--- src/rtl/lfsr_run_ctrl_if.sv ---
// Control/status and LFSR-side signal bundle for lfsr_run_ctrl.
// The master side is the register block plus the LFSR; the slave side is the sequencer.
interface lfsr_run_ctrl_if #(
    parameter int LEN_W = 22
);
    // Handshake: start is sampled only while idle (busy=0). busy stays high through
    // the load and run phases. done is a single-cycle pulse after a completed run.
    // An aborted run returns to idle with no done pulse.
    logic             start;
    logic             abort;
    logic [LEN_W-1:0] run_len;
    logic             lfsr_cycle;
    logic             lfsr_load;
    logic             lfsr_sam_clk_en;
    logic             busy;
    logic             done;
    logic [LEN_W-1:0] sample_cnt;
    logic             period_err;
    logic [1:0]       dbg_state;

    modport master (
        output start, abort, run_len, lfsr_cycle,
        input  lfsr_load, lfsr_sam_clk_en, busy, done, sample_cnt, period_err, dbg_state
    );

    modport slave (
        input  start, abort, run_len, lfsr_cycle,
        output lfsr_load, lfsr_sam_clk_en, busy, done, sample_cnt, period_err, dbg_state
    );
endinterface

--- src/rtl/lfsr_run_ctrl.sv ---
// Sequencer for a sample-rate LFSR: divider enable, seed load, counted or full-period run.
// Optional period check and runaway guard: define LFSR_RUN_CTRL_PERIOD_CHECK_EN.
module lfsr_run_ctrl #(
    parameter int CLK_DIV = 4,
    parameter int LEN_W   = 22
) (
    input  logic              sys_clk,
    input  logic              reset,
    lfsr_run_ctrl_if.slave    bus
);
    localparam int DIV_W = (CLK_DIV > 2) ? $clog2(CLK_DIV) : 1;
    localparam logic [DIV_W-1:0] DIV_LAST = DIV_W'(CLK_DIV - 1);
    localparam logic [LEN_W-1:0] CNT_MAX  = '1;

    typedef enum logic [1:0] {
        S_IDLE = 2'd0,
        S_LOAD = 2'd1,
        S_RUN  = 2'd2,
        S_DONE = 2'd3
    } state_t;

    state_t           r_state;
    logic [DIV_W-1:0] r_div_cnt;
    logic [LEN_W-1:0] r_len_q;
    logic [LEN_W-1:0] r_sample_cnt;

    logic             w_div_wrap;
    logic             w_en;
    logic [LEN_W-1:0] w_cnt_inc;
    logic             w_len_zero;

    assign w_div_wrap = (r_div_cnt == DIV_LAST);
    assign w_en       = (r_state == S_RUN) && w_div_wrap;
    assign w_cnt_inc  = r_sample_cnt + LEN_W'(1);
    assign w_len_zero = (r_len_q == '0);

`ifdef LFSR_RUN_CTRL_PERIOD_CHECK_EN
    logic r_period_err;
    assign bus.period_err = r_period_err;
`else
    assign bus.period_err = 1'b0;
`endif

    always_ff @(posedge sys_clk or posedge reset) begin
        if (reset) begin
            r_state      <= S_IDLE;
            r_div_cnt    <= '0;
            r_len_q      <= '0;
            r_sample_cnt <= '0;
`ifdef LFSR_RUN_CTRL_PERIOD_CHECK_EN
            r_period_err <= 1'b0;
`endif
        end else begin
            case (r_state)
                S_IDLE: begin
                    if (bus.start && !bus.abort) begin
                        r_state      <= S_LOAD;
                        r_len_q      <= bus.run_len;
                        r_sample_cnt <= '0;
`ifdef LFSR_RUN_CTRL_PERIOD_CHECK_EN
                        r_period_err <= 1'b0;
`endif
                    end
                end
                S_LOAD: begin
                    r_div_cnt <= '0;
                    r_state   <= bus.abort ? S_IDLE : S_RUN;
                end
                S_RUN: begin
                    r_div_cnt <= w_div_wrap ? '0 : r_div_cnt + DIV_W'(1);
                    if (bus.abort) begin
                        r_state <= S_IDLE;
                    end else if (w_len_zero && bus.lfsr_cycle) begin
                        r_state <= S_DONE;
`ifdef LFSR_RUN_CTRL_PERIOD_CHECK_EN
                        r_period_err <= (r_sample_cnt != CNT_MAX);
`endif
                    end else if (w_en) begin
                        // Saturate rather than wrap so a runaway run stays visible.
                        if (r_sample_cnt != CNT_MAX) r_sample_cnt <= w_cnt_inc;
                        if (!w_len_zero && (w_cnt_inc == r_len_q)) begin
                            r_state <= S_DONE;
                        end
`ifdef LFSR_RUN_CTRL_PERIOD_CHECK_EN
                        else if (w_len_zero && (r_sample_cnt == CNT_MAX)) begin
                            r_state      <= S_DONE;
                            r_period_err <= 1'b1;
                        end
`endif
                    end
                end
                S_DONE:  r_state <= S_IDLE;
                default: r_state <= S_IDLE;
            endcase
        end
    end

    assign bus.lfsr_load       = (r_state == S_LOAD);
    assign bus.lfsr_sam_clk_en = w_en;
    assign bus.busy            = (r_state == S_LOAD) || (r_state == S_RUN);
    assign bus.done            = (r_state == S_DONE);
    assign bus.sample_cnt      = r_sample_cnt;
    assign bus.dbg_state       = r_state;
endmodule

--- src/flat_wrapper.sv ---
// flat-port wrapper written by rule: the top's interface ports become plain ports
module lfsr_run_ctrl_flat 
#(
    parameter int CLK_DIV = 4,
    parameter int LEN_W   = 22
)
  (sys_clk, reset, bus_start, bus_abort, bus_run_len, bus_lfsr_cycle, bus_lfsr_load, bus_lfsr_sam_clk_en, bus_busy, bus_done, bus_sample_cnt, bus_period_err, bus_dbg_state);
  lfsr_run_ctrl_if #(.LEN_W(LEN_W)) bus_i ();
  input  logic sys_clk;
  input  logic reset;
  input wire logic [$bits(bus_i.start)-1:0] bus_start;
  input wire logic [$bits(bus_i.abort)-1:0] bus_abort;
  input wire logic [$bits(bus_i.run_len)-1:0] bus_run_len;
  input wire logic [$bits(bus_i.lfsr_cycle)-1:0] bus_lfsr_cycle;
  output wire logic [$bits(bus_i.lfsr_load)-1:0] bus_lfsr_load;
  output wire logic [$bits(bus_i.lfsr_sam_clk_en)-1:0] bus_lfsr_sam_clk_en;
  output wire logic [$bits(bus_i.busy)-1:0] bus_busy;
  output wire logic [$bits(bus_i.done)-1:0] bus_done;
  output wire logic [$bits(bus_i.sample_cnt)-1:0] bus_sample_cnt;
  output wire logic [$bits(bus_i.period_err)-1:0] bus_period_err;
  output wire logic [$bits(bus_i.dbg_state)-1:0] bus_dbg_state;
  assign bus_i.start = bus_start;
  assign bus_i.abort = bus_abort;
  assign bus_i.run_len = bus_run_len;
  assign bus_i.lfsr_cycle = bus_lfsr_cycle;
  assign bus_lfsr_load = bus_i.lfsr_load;
  assign bus_lfsr_sam_clk_en = bus_i.lfsr_sam_clk_en;
  assign bus_busy = bus_i.busy;
  assign bus_done = bus_i.done;
  assign bus_sample_cnt = bus_i.sample_cnt;
  assign bus_period_err = bus_i.period_err;
  assign bus_dbg_state = bus_i.dbg_state;
  lfsr_run_ctrl #(.CLK_DIV(CLK_DIV), .LEN_W(LEN_W)) u_core (.sys_clk(sys_clk), .reset(reset), .bus(bus_i));
endmodule
--- config.mk ---
export PLATFORM = ihp-sg13g2
export DESIGN_NAME = lfsr_run_ctrl_flat
export DESIGN_NICKNAME = d
export VERILOG_FILES = /design/src/rtl/lfsr_run_ctrl_if.sv /design/src/rtl/lfsr_run_ctrl.sv /design/src/flat_wrapper.sv
export SDC_FILE = /design/constraint.sdc
export NUM_CORES = 1
export LEC_CHECK = 0
export CORE_MARGIN = 25
export CORE_UTILIZATION = 35
export DETAILED_ROUTE_END_ITERATION = 10
export DONT_BUFFER_PORTS = 1
export PLACE_DENSITY_LB_ADDON = 0.12
export SLEW_MARGIN = 15
export SYNTH_ARGS = -nofsm -noshare
export SYNTH_HDL_FRONTEND = slang
export SYNTH_SLANG_ARGS = --single-unit
export TNS_END_PERCENT = 30
--- constraint.sdc ---
create_clock -name sys_clk -period 2 [get_ports sys_clk]
set_clock_uncertainty 0.1 [all_clocks]
set_input_delay 0 -clock sys_clk [delete_from_list [all_inputs] [get_ports sys_clk]]
set_output_delay 0 -clock sys_clk [all_outputs]
set_load 0.02 [all_outputs]
==> Word level (Yosys, flattened, before mapping) <==
Cells that the tools add are included.
{ "word_totals": {"ff_bits": 48, "word_cells": 48} }
{ "classes": {"add_sub_neg": 2, "n_eq_ne": 13, "n_mux": 15, "reduce_logical": 14} }
{ "op_table": {"columns": ["operator", "n"], "rows": [
  ["two-way mux 22 bit", 5],
  ["one-hot mux 22 bit (2 select lines)", 1],
  ["adder 22 x 1 -> 22 bit, second input constant", 1],
  ["== test 22 bit", 1],
  ["zero test 22 bit", 1],
  ["inequality test 22 bit, second input constant", 1],
  ["two-way mux 2 bit", 7],
  ["inequality test 2 bit, second input constant", 4],
  ["inequality test 4 bit, second input constant", 2],
  ["one-hot mux 2 bit (4 select lines)", 1],
  ["== test 2 bit, second input constant", 3],
  ["AND reduction 6 bit", 1],
  ["logical AND 1 bit", 4],
  ["one-hot mux 2 bit (2 select lines)", 1],
  ["nonzero test 2 bit", 2],
  ["AND reduction 3 bit", 1],
  ["adder 2 x 1 -> 2 bit, second input constant", 1],
  ["== test 2 x 1 -> 1 bit, second input constant", 1],
  ["zero test 1 bit", 2],
  ["zero test 2 bit", 1],
  ["inequality test 2 x 1 -> 1 bit, second input constant", 1],
  ["AND reduction 2 bit", 1],
  ["logical OR 1 bit", 1]
]} }

==> Longest topological paths before layout <==
Gate-level depths: netlist of run 1.
{ "depth": {"ltp_word": 8, "depth_mapped": 11, "mapped_depth_nobuf": 7} }

==> Worst setup path before layout of run 1 <==
OpenSTA, ideal clock, no wires.
{ "synth_timing": {"path_kind": "register -> register", "from": "register u_core.r_sample_cnt[9] (netlist: u_core.bus.sample_cnt[9])", "to": "register u_core.r_state[0] (netlist: u_core.bus.dbg_state[0])", "setup_ns": 0.117, "arrival_time_ns": 1.587, "required_ns": 1.783, "slack_ns": 0.196, "stages_incl_launch_ff": 9, "path_cell_list": "dfrbpq_1 -> buf_8 -> nand4_1 -> nor4_2 -> xor2_1 -> a221oi_1 -> or4_1 -> nor4_2 -> a21o_1"} }
{ "synth_via": {"elab_chain_cells": 5} }
{ "synth_lines": {"columns": ["element", "line_no", "text"], "rows": [
  ["start, declared", "lfsr_run_ctrl.sv:25", "logic [LEN_W-1:0] r_sample_cnt;"],
  ["start signal, assigned", "lfsr_run_ctrl.sv:80", "if (r_sample_cnt != CNT_MAX) r_sample_cnt <= w_cnt_inc;"],
  ["adder 22 x 1 -> 22 bit", "lfsr_run_ctrl.sv:34", "assign w_cnt_inc = r_sample_cnt + LEN_W'(1);"],
  ["== test 22 bit", "lfsr_run_ctrl.sv:81", "if (!w_len_zero && (w_cnt_inc == r_len_q)) begin"],
  ["logical AND 1 bit", "lfsr_run_ctrl.sv:81", null],
  ["inequality test 4 bit (no line)", null, null],
  ["AND reduction 3 bit (no line)", null, null],
  ["end signal, assigned", "lfsr_run_ctrl.sv:67", "r_state <= bus.abort ? S_IDLE : S_RUN;"],
  ["end, declared", "lfsr_run_ctrl.sv:22", "state_t r_state;"]
]} }
No other way between the ends.
A chain may end at the register's enable or synchronous reset.

==> Worst setup path in the final report of run 1 <==
{ "layout_timing": {"from": "register u_core.r_sample_cnt[2] (netlist: u_core.bus.sample_cnt[2])", "to": "register u_core.r_sample_cnt[15] (netlist: u_core.bus.sample_cnt[15])"} }
{ "layout_via": {"elab_chain_cells": 6, "elab_cells_between_ends": 9, "classes_between": "add/sub: 1; eq/ne: 2; mux: 5; reduce/logical: 1"} }
{ "layout_lines": {"columns": ["element", "line_no", "text"], "rows": [
  ["adder 22 x 1 -> 22 bit", "lfsr_run_ctrl.sv:34", null],
  ["two-way mux 22 bit", "lfsr_run_ctrl.sv:80", null],
  ["two-way mux 22 bit", "lfsr_run_ctrl.sv:78", "end else if (w_en) begin"],
  ["two-way mux 22 bit", "lfsr_run_ctrl.sv:73", "end else if (w_len_zero && bus.lfsr_cycle) begin"],
  ["two-way mux 22 bit", "lfsr_run_ctrl.sv:71", "if (bus.abort) begin"],
  ["one-hot mux 22 bit (2 select lines)", "lfsr_run_ctrl.sv:54", "case (r_state)"]
]} }
Parallel ways exist; a longest one is shown, timed or not. The select of a mux whose other input is x is not followed.

==> results of run 1 <==
==> cell type report <==
type,count,share of cell area (%)
clock buffer,9,2.07
inverter,12,1.03
multi-input combinational,277,45.8
sequential,48,37.2
tie,1,0.115
timing repair buffer,88,13.8
==> timing repair <==
action / 4_1_cts / 5_1_grt
endpoints found under the setup margin: 0 / 5
gates resized for setup: 0 / 1
endpoints found under the hold margin: 42 / 0
hold buffers: 24 / 0
setup buffers: 0 / 4
==> cells in the final DEF, fill, tap and decap left out, types with 3 or more instances in the layout <==
| cell | n |
|---|---|
| a221oi_1 | 4 |
| nand2b_1 | 11 |
| nor4_2 | 3 |
| and2_1 | 9 |
| o21ai_1 | 47 |
| dlygate4sd3_1 | 24 |
| buf_1 | 59 |
| and3_1 | 5 |
| buf_4 | 10 |
| nor2b_1 | 8 |
| buf_2 | 4 |
| nand2_1 | 37 |
| nor4_1 | 12 |
| a21oi_1 | 19 |
| xor2_1 | 8 |
| or2_1 | 5 |
| or4_1 | 4 |
| a21o_1 | 9 |
| inv_1 | 12 |
| nor3_1 | 18 |
| nand3b_1 | 6 |
| nand4_1 | 8 |
| nor2_1 | 19 |
| and4_1 | 4 |
| nand3_1 | 12 |
| mux2_1 | 22 |
| dfrbpq_1 | 48 |
==> cell families after synthesis <==
family / Yosys count / synth area share (%)
AOI/OAI and AO/OA: 81 / 14.4
xor gates and xnor gates: 10 / 2.64
buffers and inverters: 32 / 4.52
DFF: 48 / 42.7
muxes: 22 / 7.25
other: 1 / 0.132
and+or+nand+nor: 164 / 28.3
==> path summary, 6_finish.rpt <==
kind	end	slack [ps]	cells after the start
max	u_core.bus.sample_cnt[15]$_DFFE_PP0P_	200	10
min	u_core.r_len_q[0]$_DFFE_PP0P_	30	4
max reg2reg	u_core.bus.sample_cnt[15]$_DFFE_PP0P_	200	10
min in group asynchronous	u_core.r_len_q[13]$_DFFE_PP0P_	270	2
max in group asynchronous	u_core.bus.sample_cnt[19]$_DFFE_PP0P_	1000	4
min reg2reg	u_core.r_div_cnt[0]$_DFFE_PP0P_	240	2
==> sequential cells by signal (all words and copies together) (netlist names) <==
name	cells
u_core.bus.dbg_state	2
u_core.bus.sample_cnt	22
u_core.r_div_cnt	2
u_core.r_len_q	22
==> through the flow <==
| step | setup slack (ps) | hold slack, ps |
|---|---|---|
| floorplan | 196 | -44.1 |
| global placement | 86.8 | -39.7 |
| detailed placement | 109 | -38.1 |
| CTS | 96.7 | 20.6 |
| global route | 31.8 | 18.4 |
| finish | 201 | 31.0 |
==> where the power goes <==
| part | internal [mW] | switching [mW] |
|---|---|---|
| Sequential | 1.43 | 0.0758 |
| Combinational | 0.170 | 0.151 |
| Clock | 0.166 | 0.217 |
==> critical path, delay by kind of cell, from the launching register on <==
kind / cells / cell delay [ps]
buffers and inverters: 3 / 560
AOI/OAI and AO/OA: 1 / 100
DFF: 1 / 180
and+or+nand+nor: 6 / 730
==> metal layers <==
layer	GRT usage, %	wire length, µm
Metal5	0	0
Metal4	0	200
Metal3	9.78	6250
Metal2	14.1	6620
==> impl_metrics.yaml, run 1 <==
outcome:
  status: "finished clean"
placed_design:
  port_buffers: 0
  routabilityCongestion: 0.511
  placedCellCount: 398
  dpl-instance-area_um2: 5770
  place.detailed.hpwl_mm: 10.5
critical_path:
  criticalPathCategory: "reg2reg"
  timing.critical_path.slowest_stage_cell: "nor3_1"
  timing.critical_path.arrival_ps: 1810
  worstReg2RegStart: "u_core.bus.sample_cnt[2]$_DFFE_PP0P_"
  slowest_delay_ps: 270
  setup.worst_path.start_class: "flip-flop"
  crit_top_cell: "nand3_1"
  worstPathMaxFanout: 8
  startpoint: "u_core.bus.sample_cnt[2]$_DFFE_PP0P_"
  critPathRequiredTime_ps: 2010
  critical_path.endpoint_type: "flip-flop"
  critical_path.cell_chain: "nand3_1 > buf_1 > nor3_1 > nand4_1 > nand3_1 > buf_1 > nor3_1 > buf_4 > nand3_1 > o21ai_1"
finish:
  multi_input_area_um2: 2900
  number_of_antenna_repair_diodes: 0
  final_cells: 435
  finish.instance_area_um2: 6330
  finish.net_count: 464
  final-seq-area_um2: 2350
  post_route_cells_drive_above_1_share_pct: 4.37
  layout.filler_cells: 950
  syn_to_final_growth_pct: 14.9
  final_core_utilization_pct: 41.9
floorplanning:
  num_io_pins: 56
  design.core.area_um2: 15100
  start_util_pct: 36.5
  placementRows: 32
  die_h_um: 175
  die_area_um2: 30800
  tapCellCount: 0
  floorplan.die.width_um: 175
synth:
  synthesis.area_um2: 5500
  ys_dominant_reg_cell: "dfrbpq_1"
  synth_largest_area_cell: "dfrbpq_1"
  post_syn_nets: 385
  synthDistinctLibCells: 31
  synth_most_common_cell: "dfrbpq_1"
  synth_sequential_area_ratio_pct: 42.7
  ys.warnings.count: 1
  average_cell_area_after_synthesis_um2: 15.4
  synth.top_cells.by_count: "48 x dfrbpq_1, 47 x o21ai_1, 37 x nand2_1"
  synth_largest_type_area_fraction_pct: 42.7
  post_synth_main_area_contributors: "dfrbpq_1 43%, o21ai_1 7.7%, mux2_1 7.3%, nand2_1 4.9%, a21oi_1 3.1%"
  yosys_register_bits: 48
  postSynthCellCount: 358
clock_network:
  clock-sinks: 48
  cts-root-buf: "buf_4"
  insertion_delay_ps: 240
  clock_tree_from_tritoncts: "done"
  clock_slew_at_the_register_clock_pins_of_the_worst_setup_and_hold_paths_ps: 50
  clock_tree.buffer_depth: 2
  numCtsBuffers: 9
  htree_num_levels: 3
routing:
  detailroute.via_count: 2763
  detail_route.wirelength_mm: 13.1
  routed_via_density: 6.35
  post_route_drc_violation_count: 0
  drt_iter0_drc: 169
  dr.pass1.iters: 4
  wl_per_cell_um: 30.1
  detail-route-antenna-nets: 0
sta:
  timing.final.crit_share_pct: 90.0
  finalSetupViolCount: 0
  worst_pin_slew_ps: 319
  drv_fanout: 0
  maxClockFrequency_ghz: 0.556
  final_max_slew_viol_count: 0
  grt_setup_unrepaired: "false"
  worst_slew_margin_rel_pct: 87.3
  finalWorstPathRequiredPeriod_ps: 1800
  timing.setup.tns_ps: 0
  finalHoldViolations: 0
grt:
  global_route.overflow_total: 0
  via_count_of_the_first_global_routing_pass: 2871
  antenna_violations_before_repair: 0
  global_route_wire_length_before_repair_mm: 20.1
  grt.total_usage_pct: 5.85
  grt_max_degree: 9
hold_path:
  holdCritPathClass: "in2reg"
  min-delay-start: "bus_start"
power:
  power_per_standard_cell_area_nw_per_um2: 349
  post-layout-total-power_mw: 2.21
  ir_worst_vdd_mv: 5.91
  power_leakage_nw: 573
run:
  cap_viol_max_count: 0
(Power assumes the default switching activity.)
==> run 2: changes to the inputs <==
ABC_AREA = 1   (was unset)
==> run 2 against run 1 <==
  * The run now ends with negative setup slack unresolved
  * Die area down 6.2%
  * Non-clock buffer count rose by 52
  * Sequential share of layout area shrank 0.77 points
  * Synthesized cell count down 1.1%
  * Sequential power is 16% higher
  * Core utilization is 4.5 points higher
  * Critical path depth increased by 6
  * Fmax down 18%
==> impl_metrics.yaml, run 2 <==
sta:
  drv_fanout: 0
  worst_slack_ps: -185
  final_max_slew_viol_count: 0
  timing.final.crit_share_pct: 109
  worst_slew_margin_rel_pct: 90.3
  maxClockFrequency_ghz: 0.458
  worst_pin_slew_ps: 243
  finalHoldViolations: 0
  finalSetupViolCount: 23
  finalWorstPathRequiredPeriod_ps: 2180
  grt_setup_unrepaired: "true"
floorplanning:
  die_area_um2: 28900
  design.core.area_um2: 13900
  floorplan.die.width_um: 170
  die_h_um: 170
  start_util_pct: 36.0
  tapCellCount: 0
  num_io_pins: 56
  placementRows: 31
placed_design:
  port_buffers: 0
  place.detailed.hpwl_mm: 8.82
  routabilityCongestion: 0.484
  dpl-instance-area_um2: 5660
synth:
  synth.top_cells.by_count: "62 x nand2_1, 49 x inv_1, 48 x dfrbpq_1"
  postSynthCellCount: 354
  synth_sequential_area_ratio_pct: 46.8
  average_cell_area_after_synthesis_um2: 14.2
  synth_largest_area_cell: "dfrbpq_1"
  synthDistinctLibCells: 26
  post_synth_main_area_contributors: "dfrbpq_1 47%, nand2_1 8.9%, nor2_1 5.9%, nand3_1 5.8%, inv_1 5.3%"
  synth_compound_area_share_pct: 8.70
  synthesis.area_um2: 5030
  post_syn_nets: 381
  synth_most_common_cell: "nand2_1"
  post_synth_xor_area_fraction_pct: 4.33
  yosys_register_bits: 48
  synth_comb_area_leader: "simple AND/OR/NAND/NOR gates"
  ys.warnings.count: 1
  post_synth_and_or_nand_nor_area_fraction_pct: 29.4
  synth_largest_type_area_fraction_pct: 46.8
  synth.mux.area_fraction_pct: 2.17
  ys_dominant_reg_cell: "dfrbpq_1"
critical_path:
  timing.critical_path.arrival_ps: 2190
  critical_path.endpoint_type: "flip-flop"
  criticalPathCategory: "reg2reg"
  worstPathMaxFanout: 4
  setup.worst_path.start_class: "flip-flop"
  critPathRequiredTime_ps: 2010
finish:
  most_common_cell_after_layout_fill_and_taps_aside: "buf_1"
  final_core_utilization_pct: 46.4
  post_route_cells_drive_above_1_share_pct: 7.63
  finish.instance_area_um2: 6470
  layout_common_cells: "109 x buf_1, 59 x nand2_1, 48 x inv_1, 45 x dfrbpq_1, 40 x nor2_1"
  number_of_antenna_repair_diodes: 0
  finish.net_count: 520
  syn_to_final_growth_pct: 28.8
power:
  power_per_standard_cell_area_nw_per_um2: 471
  ir_worst_vdd_mv: 3.65
  power_leakage_nw: 484
routing:
  detail-route-antenna-nets: 0
  post_route_drc_violation_count: 0
  dr.pass1.iters: 4
  detailroute.via_count: 2597
  drt_iter0_drc: 121
  wl_per_cell_um: 22.0
  detail_route.wirelength_mm: 10.9
  routed_via_density: 5.21
clock_network:
  numCtsBuffers: 9
  clock-sinks: 48
  clock_slew_at_the_register_clock_pins_of_the_worst_setup_and_hold_paths_ps: 50
  clock_tree.buffer_depth: 2
  clock_tree_from_tritoncts: "done"
  insertion_delay_ps: 240
  cts-root-buf: "buf_4"
  htree_num_levels: 3
grt:
  global_route_wire_length_before_repair_mm: 17.4
  grt.total_usage_pct: 5.41
  antenna_violations_before_repair: 0
  grt_max_degree: 9
  via_count_of_the_first_global_routing_pass: 2760
  global_route.overflow_total: 0
hold_path:
  holdCritPathClass: "in2reg"
outcome:
  failing_checks: "negative setup slack"
  status: "complete, but fails checks"
run:
  cap_viol_max_count: 0
run 2: changes by cell type after synthesis, sizes merged, moves of 8 or more:
cell    before  now
a21o        10    0
inv         12   49
o21ai       47   26
nand2b      11    2
nand3       12   32
nor4        15    2
buf         20   12
nor2        19   43
xnor2        2   14
nand2       37   63
mux2        22    6
run 2: what timing repair did:
item                       CTS  global route
hold endpoints to repair    28             0
setup endpoints to repair   23            23
pin swaps                    1             2
setup buffers               10             6
hold buffers                26             0
gates cloned                 0             0
resized for setup            6             4
run 2: area by class of cell:
type	instances	area, µm²
clock buffer	16	181
fill	923	7480
inverter	49	269
multi-input combinational	244	2260
sequential	48	2360
tie	1	7.26
timing repair buffer	140	1400
run 2: worst max-delay path: stages, from the launching register on:
cell      delay (ps)
dfrbpq_2         200
nand2_2           50
nor3_2           110
nand4_1          160
nor3_2           120
nand4_1          160
nor3_2           140
nand4_1          180
nor3_2           160
nand4_1          120
buf_2            120
buf_1             90
nand3_1           50
nand3_1          100
nor2_2            70
nor2b_1           50
nor3_2            70
run 2: per-layer routing:
layer	global-route usage (%)	up-vias	routed length, µm
Metal3	8.00	17	4410
Metal2	14.3	1103	6450
Metal1	-	1477	-
Metal4	0.0157	0	89
Metal5	0	-	0
run 2: metrics by stage:
step	setup slack (ps)	power [mW]	hold WS [ps]	setup TNS (ps)	cells
global placement	-238	2.54	-36.5	-5020	440
finish	-185	3.05	128	-3790	498
CTS	-225	3.06	104	-4460	492
detailed placement	-288	2.55	-34.1	-5760	440
global route	-445	3.23	107	-9610	498
floorplan	-281	2.30	-44.1	-6250	354
run 2: report_power, final:
| part | internal [mW] | switching, mW |
|---|---|---|
| Sequential | 1.65 | 0.0947 |
| Combinational | 0.392 | 0.474 |
| Clock | 0.205 | 0.236 |
run 2: final timing paths:
path                                                       from                                     to  slack (ps)  depth (start not counted)
min reg2reg                       u_core.r_len_q[2]$_DFFE_PP0P_          u_core.r_len_q[2]$_DFFE_PP0P_         220                          2
max in group asynchronous                                 reset  u_core.bus.sample_cnt[10]$_DFFE_PP0P_         960                          4
max reg2reg                u_core.bus.sample_cnt[1]$_DFFE_PP0P_    u_core.bus.dbg_state[0]$_DFFE_PP0P_        -180                         16
max                        u_core.bus.sample_cnt[1]$_DFFE_PP0P_    u_core.bus.dbg_state[0]$_DFFE_PP0P_        -180                         16
min                                                   bus_abort    u_core.bus.dbg_state[1]$_DFFE_PP0P_         130                          2
min in group asynchronous                                 reset          u_core.r_len_q[0]$_DFFE_PP0P_         290                          2
run 2: cell families after synthesis:
kind of cell,Yosys count
AO/OA/AOI/OAI,48
XOR/XNOR,15
buffers and inverters,61
flip-flops,48
multiplexers,6
other,1
AND/OR/NAND/NOR,175
==> run 3: changes to the inputs <==
CORE_UTILIZATION = 43   (was 35)
==> run 3 against run 2 <==
  * The run still ends with negative setup slack unresolved
  * Non-clock buffer count is 1 higher
  * Sequential power about the same
  * Design area about the same
  * Critical endpoint unchanged
  * Largest power group unchanged
==> impl_metrics.yaml, run 3 (synthesis gave the netlist of run 2 again) <==
sta:
  worst_hold_slack_ps: 112
  finalHoldViolations: 0
  worst_slew_margin_rel_pct: 90.0
  grt_setup_unrepaired: "true"
  final_max_slew_viol_count: 0
  finalSetupViolCount: 23
  timing.final.crit_share_pct: 110
  timing.setup.tns_ps: -3960
  finalWorstPathRequiredPeriod_ps: 2210
  maxClockFrequency_ghz: 0.453
  drv_fanout: 0
  worst_pin_slew_ps: 251
  worst_slack_ps: -206
power:
  reg_power_share_pct: 57.3
  p_clk_share_pct: 14.2
  internal_pwr_total_mw: 2.23
  ir_worst_vdd_mv: 5.23
  switchingPower_mw: 0.802
  comb_power_share_pct: 28.5
  switching_share_pct: 26.4
  power_leakage_nw: 336
  power_per_standard_cell_area_nw_per_um2: 470
critical_path:
  crit_top_cell: "nor3_2"
  timing.critical_path.slowest_stage_cell: "dfrbpq_2"
  criticalPathCategory: "reg2reg"
  critical_path.cell_chain: "nand2_2 > nor3_2 > nand4_1 > nor3_2 > nand4_1 > nor3_2 > nand4_1 > nor3_2 > buf_1 > nand3_1 > buf_4 > nand2_2 > nand2_1 > nand2_1 > nand3_1 > nor2_1 > nor2b_1 > nor3_2"
  worstReg2RegStart: "u_core.bus.sample_cnt[0]$_DFFE_PP0P_"
  critPathRequiredTime_ps: 2010
  path_buf_inv: 2
  setup.worst_path.start_class: "flip-flop"
  timing.rr.end: "u_core.bus.dbg_state[0]$_DFFE_PP0P_"
  timing.critical_path.arrival_ps: 2220
  timing.reg2reg.setup_slack_ps: -210
  slowest_delay_ps: 200
  reg2reg_depth: 18
  cpLargestDelayFamily: "simple AND/OR/NAND/NOR gates"
  critical_path.endpoint_type: "flip-flop"
  worstPathMaxFanout: 4
routing:
  metal3_length_mm: 4.23
  wl_per_cell_um: 22.0
  drt_iter0_drc: 230
  post_route_drc_violation_count: 0
  wl_metal4_um: 316
  detail-route-antenna-nets: 0
  dr.pass1.iters: 5
  top_signal_layer_used: "Metal4"
  metal2Wirelength_mm: 6.42
  detailroute.via_count: 2729
  detail_route.wirelength_mm: 11.0
  routed_via_density: 5.47
placed_design:
  placement.setup.worst_slack_ps: -304
  routabilityCongestion: 0.466
  port_buffers: 0
  place.detailed.hpwl_mm: 8.67
grt:
  via_count_of_the_first_global_routing_pass: 2769
  grt.total_usage_pct: 6.31
  grt_max_degree: 9
  antenna_violations_before_repair: 0
  global_route.overflow_total: 0
  global_route_wire_length_before_repair_mm: 17.6
clock_network:
  clock_slew_at_the_register_clock_pins_of_the_worst_setup_and_hold_paths_ps: 50
  insertion_delay_ps: 240
  clock_tree.buffer_depth: 2
  clock_tree_from_tritoncts: "done"
  numCtsBuffers: 9
  clock-sinks: 48
  cts-root-buf: "buf_4"
  htree_num_levels: 3
outcome:
  failing_checks: "negative setup slack"
  status: "complete, but fails checks"
floorplanning:
  num_io_pins: 56
  design.core.area_um2: 11400
  die_area_um2: 25000
  start_util_pct: 44.2
  placementRows: 28
  die_h_um: 158
  floorplan.die.width_um: 158
  tapCellCount: 0
finish:
  final_core_utilization_pct: 56.8
  post_route_cells_drive_above_1_share_pct: 8.22
  finish.net_count: 521
  layout.filler_cells: 668
  multi_input_area_um2: 2270
  final-seq-area_um2: 2360
  number_of_antenna_repair_diodes: 0
  most_common_cell_after_layout_fill_and_taps_aside: "buf_1"
  layout_common_cells: "107 x buf_1, 58 x nand2_1, 47 x inv_1, 45 x dfrbpq_1, 41 x nor2_1"
  syn_to_final_growth_pct: 28.7
hold_path:
  worst_hold_path.endpoint: "u_core.bus.dbg_state[1]$_DFFE_PP0P_"
  holdCritPathClass: "in2reg"
  worstHoldPathCells: 2
  min-delay-start: "bus_abort"
run:
  cap_viol_max_count: 0
## run 3: metrics by stage
stage	instances	total power, mW	cell area, µm²
finish	499	3.04	6470
global route	499	3.23	6470
CTS	496	3.05	6420
detailed placement	440	2.55	5650
global placement	440	2.54	5650
floorplan	354	2.30	5030
## run 3: final cells by class
class                   instances  share of cell area, %
multi-input cells             244                   35.1
inverters                      49                   4.18
tie cells                       1                  0.112
repair buffers                141                   21.3
clock buffers                  16                   2.81
flip-flops and latches         48                   36.4
## run 3: power groups by stage
stage                     Clock (mW)  Sequential [mW]  Combinational, mW
final                          0.432             1.74              0.864
after global routing           0.486             1.76              0.978
after CTS                      0.444             1.74              0.861
after detailed placement           0             1.77              0.782
after global placement             0             1.76              0.775
after floorplan                    0             1.79              0.508
## run 3: metal layers
| layer | track usage, % | up-vias |
|---|---|---|
| Metal1 | - | 1476 |
| Metal2 | 17.6 | 1192 |
| Metal3 | 8.68 | 61 |
| Metal4 | 0 | 0 |
| Metal5 | 0 | - |
## run 3: worst max-delay path by stage
| stage | start | endpoint | slack, ps | cells after the start |
|---|---|---|---|---|
| final | u_core.bus.sample_cnt[0]$_DFFE_PP0P_ | u_core.bus.dbg_state[0]$_DFFE_PP0P_ | -210 | 18 |
| after global routing | u_core.bus.sample_cnt[0]$_DFFE_PP0P_ | u_core.bus.dbg_state[0]$_DFFE_PP0P_ | -490 | 18 |
| after CTS | u_core.bus.sample_cnt[1]$_DFFE_PP0P_ | u_core.bus.sample_cnt[12]$_DFFE_PP0P_ | -210 | 15 |
| after detailed placement | u_core.bus.sample_cnt[2]$_DFFE_PP0P_ | u_core.bus.sample_cnt[0]$_DFFE_PP0P_ | -300 | 15 |
| after global placement | u_core.bus.sample_cnt[2]$_DFFE_PP0P_ | u_core.bus.sample_cnt[0]$_DFFE_PP0P_ | -180 | 15 |
| after floorplan | u_core.bus.sample_cnt[0]$_DFFE_PP0P_ | u_core.bus.sample_cnt[16]$_DFFE_PP0P_ | -280 | 15 |
## run 3: repair_timing
action / in CTS / in global routing
endpoints found under the hold margin: 30 / 0
pin swaps: 1 / 1
hold buffers: 28 / 0
setup buffers: 12 / 3
resized for setup: 9 / 5
endpoints found under the setup margin: 23 / 23
